**src/rtl/alarm_pkg.sv**
```systemverilog
// rtl/alarm_pkg.sv - shared types, BCD limits and field slices for the alarm clock
package alarm_pkg;

  typedef enum logic [1:0] {
    IDLE      = 2'd0,
    SET_TIME  = 2'd1,
    SET_ALARM = 2'd2
  } state_t;

  localparam logic [3:0] MAX_MS_HOUR       = 4'd2;
  localparam logic [3:0] MAX_LS_HOUR_AT_20 = 4'd3;
  localparam logic [3:0] MAX_MS_MIN        = 4'd5;
  localparam logic [3:0] MAX_DIGIT         = 4'd9;

  localparam logic [15:0] MIDNIGHT = 16'h0000;

  // Packing of the 16-bit time word: {ms_hour, ls_hour, ms_min, ls_min}
  localparam int MS_HOUR_MSB = 15;
  localparam int MS_HOUR_LSB = 12;
  localparam int LS_HOUR_MSB = 11;
  localparam int LS_HOUR_LSB = 8;
  localparam int MS_MIN_MSB  = 7;
  localparam int MS_MIN_LSB  = 4;
  localparam int LS_MIN_MSB  = 3;
  localparam int LS_MIN_LSB  = 0;

  // Range check of a completed entry; individual digits are already known to be <= 9
  function automatic logic bcd_time_valid(input logic [15:0] t);
    logic [3:0] ms_hour;
    logic [3:0] ls_hour;
    logic [3:0] ms_min;
    ms_hour = t[MS_HOUR_MSB:MS_HOUR_LSB];
    ls_hour = t[LS_HOUR_MSB:LS_HOUR_LSB];
    ms_min  = t[MS_MIN_MSB:MS_MIN_LSB];
    return (ms_hour <= MAX_MS_HOUR) &&
           ((ms_hour != MAX_MS_HOUR) || (ls_hour <= MAX_LS_HOUR_AT_20)) &&
           (ms_min <= MAX_MS_MIN);
  endfunction

endpackage

```
**src/rtl/alarm_clock_ctrl_if.sv**
```systemverilog
// rtl/alarm_clock_ctrl_if.sv - keypad/button inputs and display outputs of the alarm clock
interface alarm_clock_ctrl_if;
  logic        key_valid;
  logic [3:0]  key_digit;
  logic        time_button;
  logic        alarm_button;
  logic [15:0] current_time;
  logic [15:0] alarm_time;
  logic        one_minute;
  logic        show_alarm;
  logic        load_error;

  modport master (
    output key_valid, key_digit, time_button, alarm_button,
    input  current_time, alarm_time, one_minute, show_alarm, load_error
  );

  modport slave (
    input  key_valid, key_digit, time_button, alarm_button,
    output current_time, alarm_time, one_minute, show_alarm, load_error
  );
endinterface

```
**src/rtl/bcd_time_incr.sv**
```systemverilog
// rtl/bcd_time_incr.sv - adds one minute to a BCD HH:MM word, wrapping 23:59 to 00:00
module bcd_time_incr
  import alarm_pkg::*;
(
  input  logic [15:0] time_in,
  output logic [15:0] time_out
);

  logic [3:0] ms_hour;
  logic [3:0] ls_hour;
  logic [3:0] ms_min;
  logic [3:0] ls_min;

  assign ms_hour = time_in[MS_HOUR_MSB:MS_HOUR_LSB];
  assign ls_hour = time_in[LS_HOUR_MSB:LS_HOUR_LSB];
  assign ms_min  = time_in[MS_MIN_MSB:MS_MIN_LSB];
  assign ls_min  = time_in[LS_MIN_MSB:LS_MIN_LSB];

  // Ripple the carry from ls_min upward; hours wrap as a pair at 23
  always_comb begin
    time_out = time_in;
    if (ls_min != MAX_DIGIT) begin
      time_out[LS_MIN_MSB:LS_MIN_LSB] = ls_min + 4'd1;
    end else begin
      time_out[LS_MIN_MSB:LS_MIN_LSB] = 4'd0;
      if (ms_min != MAX_MS_MIN) begin
        time_out[MS_MIN_MSB:MS_MIN_LSB] = ms_min + 4'd1;
      end else begin
        time_out[MS_MIN_MSB:MS_MIN_LSB] = 4'd0;
        if ((ms_hour == MAX_MS_HOUR) && (ls_hour == MAX_LS_HOUR_AT_20)) begin
          time_out[MS_HOUR_MSB:LS_HOUR_LSB] = 8'h00;
        end else if (ls_hour == MAX_DIGIT) begin
          time_out[LS_HOUR_MSB:LS_HOUR_LSB] = 4'd0;
          time_out[MS_HOUR_MSB:MS_HOUR_LSB] = ms_hour + 4'd1;
        end else begin
          time_out[LS_HOUR_MSB:LS_HOUR_LSB] = ls_hour + 4'd1;
        end
      end
    end
  end

endmodule

```
**src/rtl/alarm_clock_ctrl.sv**
```systemverilog
// rtl/alarm_clock_ctrl.sv - minute prescaler, time/alarm registers and keypad entry sequencer
module alarm_clock_ctrl
  import alarm_pkg::*;
#(
  parameter int TICKS_PER_MINUTE = 60
) (
  input  logic             clk,
  input  logic             reset,
  alarm_clock_ctrl_if.slave bus
);

  localparam int CNT_W = $clog2(TICKS_PER_MINUTE);

  state_t           state;
  logic [CNT_W-1:0] prescaler;
  logic [15:0]      current_time_q;
  logic [15:0]      alarm_time_q;
  logic [15:0]      entry_buf;
  logic [1:0]       digit_cnt;
  logic             one_minute_q;
  logic             show_alarm_q;
  logic             load_error_q;

  logic [15:0]      time_plus;
  logic [15:0]      entry_next;
  logic             tick;
  logic             digit_ok;
  logic             entry_ok;
  logic             any_button;

  bcd_time_incr u_incr (
    .time_in  (current_time_q),
    .time_out (time_plus)
  );

  // Prescaler is frozen while the time is being entered
  assign tick       = (state != SET_TIME) && (prescaler == CNT_W'(TICKS_PER_MINUTE - 1));
  assign entry_next = {entry_buf[11:0], bus.key_digit};
  assign digit_ok   = (bus.key_digit <= MAX_DIGIT);
  assign entry_ok   = bcd_time_valid(entry_next);
  assign any_button = bus.time_button | bus.alarm_button;

  assign bus.current_time = current_time_q;
  assign bus.alarm_time   = alarm_time_q;
  assign bus.one_minute   = one_minute_q;
  assign bus.show_alarm   = show_alarm_q;
  assign bus.load_error   = load_error_q;

  // Timekeeping plus the entry FSM; strobes default low so they never stretch
  always_ff @(posedge clk) begin
    if (reset) begin
      state          <= IDLE;
      prescaler      <= '0;
      current_time_q <= MIDNIGHT;
      alarm_time_q   <= MIDNIGHT;
      entry_buf      <= '0;
      digit_cnt      <= '0;
      one_minute_q   <= 1'b0;
      show_alarm_q   <= 1'b0;
      load_error_q   <= 1'b0;
    end else begin
      one_minute_q <= 1'b0;
      load_error_q <= 1'b0;

      if (state != SET_TIME) begin
        if (tick) begin
          prescaler      <= '0;
          one_minute_q   <= 1'b1;
          current_time_q <= time_plus;
        end else begin
          prescaler <= prescaler + CNT_W'(1);
        end
      end

      case (state)
        IDLE: begin
          if (bus.time_button) begin
            state        <= SET_TIME;
            show_alarm_q <= 1'b0;
            digit_cnt    <= '0;
            entry_buf    <= '0;
          end else if (bus.alarm_button) begin
            state        <= SET_ALARM;
            show_alarm_q <= 1'b1;
            digit_cnt    <= '0;
            entry_buf    <= '0;
          end
        end
        SET_TIME, SET_ALARM: begin
          if (any_button) begin
            state        <= IDLE;
            show_alarm_q <= 1'b0;
          end else if (bus.key_valid) begin
            if (!digit_ok) begin
              load_error_q <= 1'b1;
            end else if (digit_cnt == 2'd3) begin
              state        <= IDLE;
              show_alarm_q <= 1'b0;
              if (!entry_ok) begin
                load_error_q <= 1'b1;
              end else if (state == SET_TIME) begin
                current_time_q <= entry_next;
                prescaler      <= '0;
              end else begin
                alarm_time_q <= entry_next;
              end
            end else begin
              entry_buf <= entry_next;
              digit_cnt <= digit_cnt + 2'd1;
            end
          end
        end
        default: begin
          state        <= IDLE;
          show_alarm_q <= 1'b0;
        end
      endcase
    end
  end

endmodule

```
**src/flat_wrapper.sv**
```systemverilog
// flat-port wrapper written by rule: the top's interface ports become plain ports
module alarm_clock_ctrl_flat import alarm_pkg::*;
#(
  parameter int TICKS_PER_MINUTE = 60
)
  (clk, reset, bus_key_valid, bus_key_digit, bus_time_button, bus_alarm_button, bus_current_time, bus_alarm_time, bus_one_minute, bus_show_alarm, bus_load_error);
  alarm_clock_ctrl_if bus_i ();
  input  logic clk;
  input  logic reset;
  input wire logic [$bits(bus_i.key_valid)-1:0] bus_key_valid;
  input wire logic [$bits(bus_i.key_digit)-1:0] bus_key_digit;
  input wire logic [$bits(bus_i.time_button)-1:0] bus_time_button;
  input wire logic [$bits(bus_i.alarm_button)-1:0] bus_alarm_button;
  output wire logic [$bits(bus_i.current_time)-1:0] bus_current_time;
  output wire logic [$bits(bus_i.alarm_time)-1:0] bus_alarm_time;
  output wire logic [$bits(bus_i.one_minute)-1:0] bus_one_minute;
  output wire logic [$bits(bus_i.show_alarm)-1:0] bus_show_alarm;
  output wire logic [$bits(bus_i.load_error)-1:0] bus_load_error;
  assign bus_i.key_valid = bus_key_valid;
  assign bus_i.key_digit = bus_key_digit;
  assign bus_i.time_button = bus_time_button;
  assign bus_i.alarm_button = bus_alarm_button;
  assign bus_current_time = bus_i.current_time;
  assign bus_alarm_time = bus_i.alarm_time;
  assign bus_one_minute = bus_i.one_minute;
  assign bus_show_alarm = bus_i.show_alarm;
  assign bus_load_error = bus_i.load_error;
  alarm_clock_ctrl #(.TICKS_PER_MINUTE(TICKS_PER_MINUTE)) u_core (.clk(clk), .reset(reset), .bus(bus_i));
endmodule
```
**config.mk**
```make
export PLATFORM = ihp-sg13g2
export DESIGN_NAME = alarm_clock_ctrl_flat
export DESIGN_NICKNAME = d
export VERILOG_FILES = /design/src/rtl/alarm_pkg.sv /design/src/rtl/alarm_clock_ctrl_if.sv /design/src/rtl/bcd_time_incr.sv /design/src/rtl/alarm_clock_ctrl.sv /design/src/flat_wrapper.sv
export SDC_FILE = /design/constraint.sdc
export NUM_CORES = 1
export LEC_CHECK = 0
export ABC_CLOCK_PERIOD_IN_PS = 2050
export BUFFER_PORTS_ARGS = -buffer_cell sg13g2_buf_2
export CAP_MARGIN = 30
export CORE_MARGIN = 18
export CORE_UTILIZATION = 45
export CTS_CLUSTER_DIAMETER = 60
export DETAILED_ROUTE_END_ITERATION = 6
export PLACE_DENSITY = 0.69
export SYNTH_ARGS = -nofsm -noshare
export SYNTH_HDL_FRONTEND = slang
export SYNTH_SLANG_ARGS = --single-unit
```
**constraint.sdc**
```tcl
create_clock -name clk -period 2.05 [get_ports clk]
set_clock_uncertainty 0.2 [all_clocks]
set_input_delay 0.1025 -clock clk [delete_from_list [all_inputs] [get_ports clk]]
set_output_delay 0.1025 -clock clk [all_outputs]
set_load 0.03 [all_outputs]
```
# Word-level counts from Yosys, hierarchy flattened
# Cells that the tools add are included.
# word_totals
reg_bits	57
latch_bits	0
mem_bits_rw	0
mem_bits_ro	0
out_inout_bits	35
wordCells	114
n_memories	0
# classes
addsub	6
multipliers	0
div_mod_pow	0
magnitude_cmp	4
eq_ne	19
shifts	0
muxes	57
n_bitwise	6
reduce_logical	13
# ops
op	count
16-bit 2-to-1 mux	9
12-bit 2-to-1 mux	7
6-bit 2-to-1 mux	9
2-bit 2-to-1 mux	12
12-bit one-hot mux with 2 select lines	1
4-bit by 1-bit adder with 4-bit output, second input constant	4
4-bit 2-to-1 mux	4
8-bit 2-to-1 mux	2
1-bit 2-to-1 mux	10
4-bit by 2-bit equality test with 1-bit output, second input constant	2
4-bit by 2-bit less-or-equal comparator with 1-bit output, second input constant	2
2-bit one-hot mux with 2 select lines	2
7-bit AND reduction	1
6-bit by 1-bit adder with 6-bit output, second input constant	1
6-bit equality test, second input constant	1
2-bit != test, second input constant	3
3-bit by 1-bit != test with 1-bit output, second input constant	2
6-bit AND reduction	1
1-bit NOT	5
2-bit equality test, second input constant	2
4-bit equality test, second input constant	1
4-bit by 3-bit less-or-equal comparator with 1-bit output, second input constant	1
4-bit less-or-equal comparator, second input constant	1
1-bit logical AND	4
other kinds (16)	18

# Depth between registers and ports, before layout
# Gate-level depths: netlist of run 1.
# logic_depth
word_depth	14
ltp_mapped	7

# By module
# A second synthesis of run 1 with hierarchy kept.
# hier_totals
cells_unflattened	403
area_unflattened_um2	6161.6
# by_module_without_submodules
mod	n_inst	cells_per_inst	area_each_um2	seq_area_each_um2
alarm_clock_ctrl	1	345	5553.8	2743.4
bcd_time_incr	1	58	607.7	0.0

# Worst setup path after synthesis of run 1
# Ideal clock, no wire load.
# synth_path
kind	register to register
startpoint	reg u_core.current_time_q[0], in the netlist u_core.bus.current_time[0]
endpoint	reg u_core.current_time_q[15], in the netlist u_core.bus.current_time[15]
setup_ps	127
arrival_time_ps	1151
required_ps	1723
slack_ps	571
path_stages_with_launch	7
path_cell_list	dfrbpq_1 nor2b_1 and3_1 buf_1 nand4_1 or3_1 a21oi_1
# synth_via
elab_chain_cells	11
# synth_rtl
element	line_no	rtl
start, declared	alarm_clock_ctrl.sv:16	logic [15:0] current_time_q;
start signal, assigned	alarm_clock_ctrl.sv:69	current_time_q <= time_plus;
start signal, assigned	alarm_clock_ctrl.sv:102	current_time_q <= entry_next;
4-bit != test *	bcd_time_incr.sv:22	if (ls_min != MAX_DIGIT) begin
12-bit 2-to-1 mux *	bcd_time_incr.sv:22	
16-bit 2-to-1 mux *	alarm_clock_ctrl.sv:66	if (tick) begin
16-bit 2-to-1 mux *	alarm_clock_ctrl.sv:65	if (state != SET_TIME) begin
16-bit 2-to-1 mux	alarm_clock_ctrl.sv:101	end else if (state == SET_TIME) begin
16-bit 2-to-1 mux	alarm_clock_ctrl.sv:99	if (!entry_ok) begin
16-bit 2-to-1 mux	alarm_clock_ctrl.sv:96	end else if (digit_cnt == 2'd3) begin
16-bit 2-to-1 mux	alarm_clock_ctrl.sv:94	if (!digit_ok) begin
16-bit 2-to-1 mux	alarm_clock_ctrl.sv:93	end else if (bus.key_valid) begin
16-bit 2-to-1 mux	alarm_clock_ctrl.sv:90	if (any_button) begin
16-bit 2-to-1 mux *	alarm_clock_ctrl.sv:75	case (state)
# Every way passes the cells marked *; elsewhere a longest branch is shown, timed or not.
# A chain may end at the register's enable or synchronous reset.

# Final worst setup path of run 1
# layout_path
startpoint	in bus_key_digit[2]
endpoint	reg u_core.alarm_time_q[4], in the netlist u_core.bus.alarm_time[4]
# layout_via
elab_chain_cells	2
# layout_rtl
element	line_no	rtl
start, declared	flat_wrapper.sv:11	input wire logic [$bits(bus_i.key_digit)-1:0] bus_key_digit;
4-bit less-or-equal comparator	alarm_clock_ctrl.sv:39	assign digit_ok = (bus.key_digit <= MAX_DIGIT);
7-bit AND reduction (no source line)	--	
end signal, assigned	alarm_clock_ctrl.sv:105	alarm_time_q <= entry_next;
end, declared	alarm_clock_ctrl.sv:17	logic [15:0] alarm_time_q;
# Every way passes these cells.

==> metrics.txt, run 1 <==
CP Buf/Inv Count=3; fillers=643; clk buf depth=2; Initial Util=0.467; CP peak stage delay=390 ps; dpl cells=427; pins over their fanout limit=0; critical-path cell list=dlygate4sd3_1, buf_2, o21ai_1, nand2_2, nor4_2, buf_1, nand2b_1, a21oi_2; cts bufs inserted=9; Avg WL per Cell=21.9 um; Synth Register Bits=56; Sink Count=56; Metal3 wire len=4350 um; die width=145 um; yosys warns=1; share of layout cells above drive strength 1=0.182; filler-free cell count of the finished design=445; crit path max-delay cell type=nor4_2; Root Buffer=buf_4; All-Layer GR Usage=0.0652; Routed Antenna Nets=0; Die ar.=21,100 um2; n_taps=0; largest family of logic cells by synthesized area=simple AND/OR/NAND/NOR gates; CTS tree=built; Synth Flop Type=dfrbpq_1; DRC Markers=0; vias in the first global route=2,593; simple-gate share of the synthesized area=0.249; pin count of the biggest net entering global routing=9; IO buf count=43; # rows=28; number of I/O pins=44; total routed wirelength=9740 um; post-synthesis sequential area ratio=0.510; routed vias/inst=5.51; DRT Pass-1 Iters=4; Slew Limit Fails=0; DP HPWL=7620 um; WS Path Type=in -> reg; clk slew on worst S/H paths=50 ps; core footprint=11,500 um2; maximum vdd drop=5.30 mV; Nets=456; WL Metal2=5230 um; Arr. time, crit path=1720 ps; Die H=145 um; initial antenna violation count=0; DR WL Metal4=140 um; H-Tree Depth=3; RSZ-0062 raised after global routing=false; Worst-Margin Slew=401 ps; mux cell area share after synthesis=0.0101; vias=2,454; worst-path maximum fanout=8; fmax=555 MHz; Compound-Gate Fraction of Synth Area=0.145; Worst-Skew Late Latency=240 ps; CP delay by family, top=buffers and inverters; Detailed Route Iter0 Violations=181; Req. time, crit path=1960 ps; status=complete, no violations; endpoints failing hold=0; Syn Inst Count=330; pwr dens=307 nW/um2; worst min-delay path category=reg -> reg; Routability Congestion=0.486; P_leak=347 nW; Layout Area Growth over Synthesis=18.8%; Max Cap Violations=0; ANT cells=0; period utilisation layout=0.880; Slew headroom=0.840; global route total overflow=0; Setup crit start kind=primary input; fin crit period=1800 ps; xor/xnor share of the synthesized area=0.0297; Final setup viols=0; TNS Setup=0 ps; CP endpoint kind=flip-flop; count of cell types in the netlist=31; post-synthesis area per instance=16.3 um2; first-pass GRT wire length=16,000 um; Mapped Area=5380 um2
[through the flow]
step | cell area [um2] | setup slack (ps) | util | hold slack (ps) | total power [mW]
final | 6390 | 247 | 0.554 | 75.8 | 1.96
after detailed placement | 6120 | 388 | 0.530 | 66.1 | 1.59
after global routing | 6390 | 128 | 0.554 | 98.6 | 2.03
after CTS | 6390 | 254 | 0.554 | 81.1 | 1.97
after global placement | 6120 | 436 | 0.530 | 62.7 | 1.59
after floorplan | 5780 | 571 | - | -36.3 | 1.57
[registers in the layout (all words and copies together) (netlist names)]
register                 count
u_core.state                 2
u_core.bus.load_error        1
u_core.prescaler             6
u_core.bus.alarm_time       16
u_core.bus.current_time     16
u_core.bus.one_minute        1
u_core.digit_cnt             2
u_core.entry_buf            12
[layer usage]
layer / GRT usage / share of wire / up-vias
Metal1: - / - / 1346
Metal2: 0.169 / 0.54 / 1080
Metal3: 0.101 / 0.45 / 26
Metal4: 0 / 0.014 / 2
Metal5: 0 / 0.0017 / -
[path summary, 6_finish.rpt]
path	slack [ps]	to	cells after the start	start
worst max-delay path	250	u_core.bus.alarm_time[4]	8	bus_key_digit[2]
worst min register to register	80	u_core.bus.alarm_time[15]	1	u_core.bus.alarm_time[15]
worst min-delay path	80	u_core.bus.alarm_time[15]	1	u_core.bus.alarm_time[15]
worst max register to register	380	u_core.bus.current_time[15]	5	u_core.prescaler[0]
[repair_timing]
action                                 in CTS  in global routing
hold buffers                                9                  0
setup buffers                               0                  0
endpoints found under the hold margin      20                  0
resized for setup                           0                  0
[cell families after synthesis]
family,after synthesis
AO/OA/AOI/OAI,77
flip-flops,56
buffers and inverters,40
other,1
multiplexers,3
AND/OR/NAND/NOR,142
XOR/XNOR,11
[Yosys cell counts (10+ instances only)]
cell	instances	share of area
nor2_1	19	0.026
nand2_2	12	0.024
a21oi_1	22	0.037
a21oi_2	12	0.032
nand2_1	26	0.035
o21ai_1	36	0.061
buf_1	12	0.016
nand3_1	13	0.022
nand2b_1	22	0.037
dfrbpq_1	56	0.51
nand4_1	10	0.020
inv_1	24	0.024
[final cells by class]
cell class,instances,area (um2),area share
tie cells,56,406,0.0636
flip-flops and latches,56,2740,0.429
inverters,24,131,0.0204
repair buffers,67,650,0.102
multi-input cells,233,2330,0.365
clock buffers,9,131,0.0204
[where the power goes]
group / switching (mW) / total (mW) / internal (mW)
logic: 0.0528 / 0.0830 / 0.0301
registers: 0.0114 / 1.50 / 1.48
clock network: 0.223 / 0.385 / 0.162
total: 0.287 / 1.96 / 1.68
[cells in the final DEF (no fill, tap or decap), types with 5 or more instances in the layout]
cell type and instances:
nor4_1 6, xor2_1 5, buf_2 45, nor2b_1 6, nand2_1 26, nand4_1 10
nand2b_1 22, xnor2_1 6, buf_4 9, dfrbpq_1 56, buf_1 13, tiehi 56
a21oi_1 22, o21ai_1 36, dlygate4sd3_1 9, a21oi_2 12, a22oi_1 6, nor3_1 6
inv_1 24, nand3_1 13, nand2_2 12, nor2_1 19
No activity file was read; power rests on OpenSTA's default activity.
==> run 2, diff against run 1 <==
--- a/config.mk
+++ b/config.mk
@@ -5,6 +5,7 @@
 export SDC_FILE = /design/constraint.sdc
 export NUM_CORES = 1
 export LEC_CHECK = 0
+export ABC_AREA = 1
 export ABC_CLOCK_PERIOD_IN_PS = 2050
 export BUFFER_PORTS_ARGS = -buffer_cell sg13g2_buf_2
 export CAP_MARGIN = 30
@@ -12,7 +13,7 @@
 export CORE_UTILIZATION = 45
 export CTS_CLUSTER_DIAMETER = 60
 export DETAILED_ROUTE_END_ITERATION = 6
-export PLACE_DENSITY = 0.69
+export PLACE_DENSITY = 0.7
 export SYNTH_ARGS = -nofsm -noshare
 export SYNTH_HDL_FRONTEND = slang
 export SYNTH_SLANG_ARGS = --single-unit
==> run 2 against run 1 <==
Net effect: area after synthesis down 6.3%; setup slack better by 57 ps; flip-flop and latch count stayed put; total power is 3.0% higher; first-iteration DRC count shrank 13%; critical endpoint is now u_core.entry_buf[7]; combinational power up 53%.
==> metrics.txt, run 2 <==
worst r2r path cells=11 (+6); Net Sw Frac=0.158 (+0.0118); Hold WS=86.7 ps (+11.0 ps); pins over their fanout limit=0 (unchanged); vias in the first global route=2,442 (-5.8%); post-synth top area cell=dfrbpq_1; top-area cell type share of the netlist area=0.544 (+0.0342); post-route design area=6090 um2 (-4.8%); fin crit period=1750 ps (-57.3 ps); WS Path Type=reg -> reg; first-pass GRT wire length=14,700 um (-7.6%); Nets=456 (unchanged); simple-gate share of the synthesized area=0.235 (-0.0142); Die H=142 um (-2.4%); Metal3 wire len=3920 um (-10%); highest routed layer=Metal5; routed vias/inst=5.33 (-3.4%); pin count of the biggest net entering global routing=9 (unchanged); Slew headroom=0.882 (+0.0422); All-Layer GR Usage=0.0656 (+0.000406); reg2reg start=u_core.state[0]; critical path endpoint=u_core.entry_buf[7]; DR WL Metal4=254 um (+81%); period utilisation layout=0.852 (-0.0280); clk slew on worst S/H paths=50 ps (about the same); DRT Pass-1 Iters=4 (unchanged); Worst-Skew Late Latency=230 ps (about the same); Power, Total=2.02 mW (+3.0%); H-Tree Depth=3 (unchanged); Clk network pwr share=0.190 (-0.006); post-synthesis sequential area ratio=0.544 (+0.0342); Place WS=330 ps (-58.5 ps); number of I/O pins=44 (unchanged); RSZ-0062 raised after global routing=false; Arr. time, crit path=1650 ps (-70 ps); Mapped Area=5040 um2 (-6.3%); Routability Congestion=0.483 (-0.56%); yosys warns=1 (unchanged); Post-synth top cells=56 x dfrbpq_1, 42 x inv_1, 36 x nand2_1, 35 x nor2_1, 32 x o21ai_1; worst min-delay path category=reg -> reg; post-synthesis area per instance=15.4 um2 (-5.7%); Layout Area Growth over Synthesis=20.6%; count of cell types in the netlist=28 (-9.7%); cts bufs inserted=9 (unchanged); Worst-Margin Slew=295 ps (-106 ps); setup slack after layout=304 ps (+57.3 ps); initial antenna violation count=0 (unchanged); top cells by area, synth=dfrbpq_1 54%, o21ai_1 5.8%, nand2_1 5.2%; xor/xnor share of the synthesized area=0.00576 (-0.0239); share of layout cells above drive strength 1=0.166 (-0.0157); DRC Markers=0 (unchanged); P_leak=314 nW (-9.4%); largest family of logic cells by synthesized area=simple AND/OR/NAND/NOR gates; pwr dens=332 nW/um2 (+8.2%); maximum vdd drop=5.50 mV (+3.8%); count leader, synth=dfrbpq_1; global route total overflow=0 (unchanged); core footprint=10,800 um2 (-6.5%); Compound-Gate Fraction of Synth Area=0.141 (-0.00370); Setup crit start kind=flip-flop; Synth Register Bits=56 (unchanged); Initial Util=0.468 (+0.00137); Req. time, crit path=1950 ps (about the same); Critical Path Start=u_core.state[0]; sequential share of power=0.747 (-0.014); Slew Limit Fails=0 (unchanged); CP endpoint kind=flip-flop; Root Buffer=buf_4; Placed Instance Area=5820 um2 (-4.8%); DP HPWL=7340 um (-3.7%); # rows=27 (-3.6%); Max Cap Violations=0 (unchanged); R2R setup slack=300 ps (-80 ps); Final setup viols=0 (unchanged); WL Metal2=4950 um (-5.3%); clk buf depth=2 (unchanged); P_sw=0.320 mW (+11%); combinational share of power=0.063 (+0.021); CTS tree=built; Int Power=1.70 mW (+1.6%); Sink Count=56 (unchanged); mux cell area share after synthesis=0 (-0.0101); total routed wirelength=9130 um (-6.3%); n_taps=0 (unchanged); die width=142 um (-2.4%); fmax=573 MHz (+3.3%); TNS Setup=0 ps (unchanged); Avg WL per Cell=20.5 um (-6.3%); ANT cells=0 (unchanged); most frequent cells in the layout=56 x dfrbpq_1, 56 x tiehi, 43 x buf_2, 42 x inv_1, 36 x nand2_1; FF-to-FF End=u_core.entry_buf[7]; Synth Flop Type=dfrbpq_1; Detailed Route Iter0 Violations=157 (-13%); Syn Inst Count=328 (-0.61%); endpoints failing hold=0 (unchanged); Die ar.=20,100 um2 (-4.7%); status=complete, no violations; worst-path maximum fanout=8 (unchanged); vias=2,370 (-3.4%); Routed Antenna Nets=0 (unchanged); IO buf count=43 (unchanged)
run 2: cell types whose count changed in the layout (fill, tap and decap cells not counted), sizes merged, moves of 7 or more:
| cell | before | now |
|---|---|---|
| a21oi | 34 | 24 |
| a22oi | 6 | 16 |
| inv | 24 | 47 |
| nand2b | 22 | 7 |
| nand3 | 13 | 20 |
| nand4 | 10 | 3 |
| nor2 | 19 | 42 |
| nor4 | 8 | 1 |
run 2: cells by family (layout without fill, tap and decap cells):
kind of cell / Yosys count / after routing
flops: 56 / 56
xor+xnor: 2 / 2
buf+inv: 57 / 119
compound gates: 74 / 74
other cells: 1 / 56
simple gates: 138 / 138
run 2: critical path: stages (launching register included):
cell	delay, ps
dfrbpq_1	240
inv_4	50
nor2_2	100
nor2_1	80
inv_1	80
nand2_1	80
o21ai_1	120
nand2_2	150
nor2_2	150
buf_1	190
a22oi_1	90
nor2_1	70
run 2: routing by layer:
layer	vias up	global-route usage
Metal5	-	0
Metal1	1302	-
Metal4	2	0
Metal3	39	0.0989
Metal2	1027	0.172
run 2: what timing repair did:
action                                  CTS  global route
hold buffers                              8             0
hold endpoints to repair                 20             0
setup buffers                             0             0
endpoints found under the setup margin    0             0
resized for setup                         0             0
run 2: worst min path at each step:
stage          cells past startpoint                       from  slack [ps]                        end
2_1_floorplan                      2           bus_key_digit[0]          20   u_core.bus.alarm_time[0]
3_3_place_gp                       1  u_core.bus.alarm_time[14]          70  u_core.bus.alarm_time[14]
3_5_place_dp                       1  u_core.bus.alarm_time[15]          80  u_core.bus.alarm_time[15]
4_1_cts                            6           bus_alarm_button          80            u_core.state[0]
5_1_grt                            6           bus_alarm_button         100            u_core.state[0]
6_report                           1  u_core.bus.alarm_time[15]          90  u_core.bus.alarm_time[15]
run 2: area by class of cell:
class | count | area [um2]
Multi-Input combinational cell | 214 | 1930
Sequential cell | 56 | 2740
Fill cell | 623 | 4690
Timing Repair Buffer | 63 | 608
Inverter | 47 | 272
Tie cell | 56 | 406
Clock buffer | 9 | 131
run 2: power by group through the flow:
stage | Combinational, mW | Clock [mW] | Sequential, mW
3_3_place_gp | 0.116 | 0 | 1.53
4_1_cts | 0.126 | 0.401 | 1.51
2_1_floorplan | 0.0891 | 0 | 1.53
3_5_place_dp | 0.116 | 0 | 1.53
6_report | 0.127 | 0.384 | 1.51
5_1_grt | 0.145 | 0.439 | 1.51
run 2: stage by stage:
stage | std cells | util
finish | 445 | 0.565
global placement | 428 | 0.540
floorplan | 383 | -
CTS | 445 | 0.565
detailed placement | 428 | 0.540
global route | 445 | 0.565
==> run 3, diff against run 2 <==
--- a/config.mk
+++ b/config.mk
@@ -13,7 +13,8 @@
 export CORE_UTILIZATION = 45
 export CTS_CLUSTER_DIAMETER = 60
 export DETAILED_ROUTE_END_ITERATION = 6
-export PLACE_DENSITY = 0.7
+export PLACE_DENSITY = 0.69
 export SYNTH_ARGS = -nofsm -noshare
 export SYNTH_HDL_FRONTEND = slang
+export SYNTH_HIERARCHICAL = 1
 export SYNTH_SLANG_ARGS = --single-unit
==> run 3 against run 2 <==
Net effect: routed wire length increased by 21%; area after synthesis increased by 15%; flip-flop and latch count unchanged; worst hold slack improved by 0.85 ps; die area increased by 11%; first-iteration DRC count increased by 5.7%; clock power increased by 4%; final area increased by 14%; highest routed layer unchanged.
==> metrics.txt, run 3 <==
status=complete, no violations; fillers=741 (+19%); Detailed Route Iter0 Violations=166 (+5.7%); fmax=521 MHz (-9.1%); Setup crit start kind=flip-flop; Arr. time, crit path=1840 ps (+190 ps); area of the multi-input gates=2640 um2 (+37%); # rows=29 (+7.4%); worst-path maximum fanout=6 (-2); top cells by area, synth=dfrbpq_1 47%, nor2_1 10%, nand2_1 8.9%; CTS tree=built; Max Cap Violations=0 (unchanged); Post-CTS Hold Fix Bufs=12 (+4); yosys warns=5 (+4); Syn Inst Count=415 (+27%); Metal3 wire len=4750 um (+21%); Routability Congestion=0.489 (+1.2%); All-Layer GR Usage=0.0704 (+0.00480); TNS Setup=0 ps (unchanged); pin count of the biggest net entering global routing=9 (unchanged); pins over their fanout limit=0 (unchanged); fin crit period=1920 ps (+175 ps); Synth Flop Type=dfrbpq_1; count of cell types in the netlist=29 (+3.6%); Nets=553 (+21%); post-cts sizing count=0 (unchanged); ANT cells=0 (unchanged); DRC Markers=0 (unchanged); RSZ-0062 raised after global routing=false; Setup Fix Bufs, Post-CTS=0 (unchanged); most frequent cells in the layout=81 x nor2_1, 71 x nand2_1, 56 x dfrbpq_1, 56 x tiehi, 43 x buf_2; Mapped Area=5810 um2 (+15%); Post-synth top cells=81 x nor2_1, 71 x nand2_1, 56 x dfrbpq_1, 35 x a21oi_1, 33 x nand3_1; Root Buffer=buf_4; clk slew on worst S/H paths=50 ps (about the same); FF/Latch Area=2740 um2 (unchanged); clk buf depth=2 (unchanged); commonest non-fill, non-tap cell in the layout=nor2_1; Synth Register Bits=56 (unchanged); Layout Area Growth over Synthesis=19.2%; routed vias/inst=5.40 (+1.4%); global route total overflow=0 (unchanged); WL Metal2=6040 um (+22%); post-synth top area cell=dfrbpq_1; DP HPWL=8600 um (+17%); DRT Pass-1 Iters=5 (+1); vias=2,926 (+23%); Initial Util=0.468 (about the same); maximum vdd drop=4.22 mV (-23%); Slew Limit Fails=0 (unchanged); CP endpoint kind=flip-flop; Die ar.=22,400 um2 (+11%); vias in the first global route=2,942 (+20%); count leader, synth=nor2_1; WS Path Type=reg -> reg; Worst-Margin Slew=302 ps (+6.36 ps); Worst-Skew Late Latency=240 ps (about the same); n_taps=0 (unchanged); number of I/O pins=44 (unchanged); post-synthesis area per instance=14.0 um2 (-8.9%); initial antenna violation count=0 (unchanged); worst min-delay path category=reg -> reg; Sink Count=56 (unchanged); IO buf count=43 (unchanged); post-synthesis sequential area ratio=0.472 (-0.0719); cts bufs inserted=9 (unchanged); total routed wirelength=11,000 um (+21%); Final setup viols=0 (unchanged); first-pass GRT wire length=18,000 um (+22%); core footprint=12,400 um2 (+15%); Avg WL per Cell=20.4 um (-0.71%); P_leak=364 nW (+16%); Power, Total=2.17 mW (+7.2%); DR WL Metal4=241 um (-5.1%); Req. time, crit path=1970 ps (+20 ps); filler-free cell count of the finished design=542 (+22%); H-Tree Depth=3 (unchanged); die width=150 um (+5.5%); period utilisation layout=0.937 (+0.0852); dpl cells=521 (+22%); endpoints failing hold=0 (unchanged); share of layout cells above drive strength 1=0.151 (-0.0150); Routed Antenna Nets=0 (unchanged); top-area cell type share of the netlist area=0.472 (-0.0719); pwr dens=313 nW/um2 (-5.8%); Die H=150 um (+5.5%); Slew headroom=0.880 (-0.00254)
-- run 3: cell types whose count changed after synthesis, moves of 12 or more --
cell,change
a22oi_1,-16
nand2_1,+35
nand3_1,+13
nor2_1,+46
nor3_1,+18
nor3_2,+12
o21ai_1,-26
-- run 3: area by class of cell --
| class | count | area share |
|---|---|---|
| tie | 56 | 0.0587 |
| inverter | 39 | 0.0340 |
| timing repair buffer | 81 | 0.112 |
| sequential | 56 | 0.396 |
| multi-input combinational | 301 | 0.381 |
| clock buffer | 9 | 0.0189 |
-- run 3: layer usage --
metal | track usage | part of all wire | vias to the layer above
Metal1 | - | - | 1581
Metal2 | 0.183 | 0.55 | 1278
Metal3 | 0.107 | 0.43 | 65
Metal4 | 0.000414 | 0.022 | 2
Metal5 | 0 | 0.00036 | -
-- run 3: worst paths after layout --
kind,to,slack [ps],cells after the start,startpoint
max reg2reg,u_core/state[1],130,9,u_core/state[1]
min reg2reg,u_core/digit_cnt[1],90,2,u_core/digit_cnt[1]
min,u_core/digit_cnt[1],90,2,u_core/digit_cnt[1]
max,u_core/state[1],130,9,u_core/state[1]
-- run 3: cell families after synthesis --
logic type,share of synthesized area
simple gates,0.372
buf+inv,0.0731
flops,0.472
compound gates,0.0640
xor+xnor,0.0175
other cells,0.00125
-- run 3: metrics by stage --
stage          hold WS [ps]  setup slack [ps]  utilization  area [um2]
2_1_floorplan          12.1               506            -        6210
3_3_place_gp           30.8               417        0.532        6600
3_5_place_dp           37.4               366        0.532        6600
4_1_cts                92.6               138        0.558        6930
5_1_grt                 110              24.5        0.558        6930
6_report               87.6               129        0.558        6930
-- run 3: worst max-delay path, cell delays in order, from the launching register on --
cell	delay, ps
dfrbpq_1	220
inv_2	40
nor2_1	110
nor2_2	110
inv_2	80
nand3_1	130
a21oi_1	90
dlygate4sd3_1	380
nor2b_1	90
dlygate4sd3_1	370
-- run 3: power by group --
part / internal [mW] / total [mW] / switching [mW]
Combinational: 0.0738 / 0.207 / 0.133
Clock: 0.162 / 0.400 / 0.238
Sequential: 1.53 / 1.56 / 0.0290
Total: 1.77 / 2.17 / 0.399
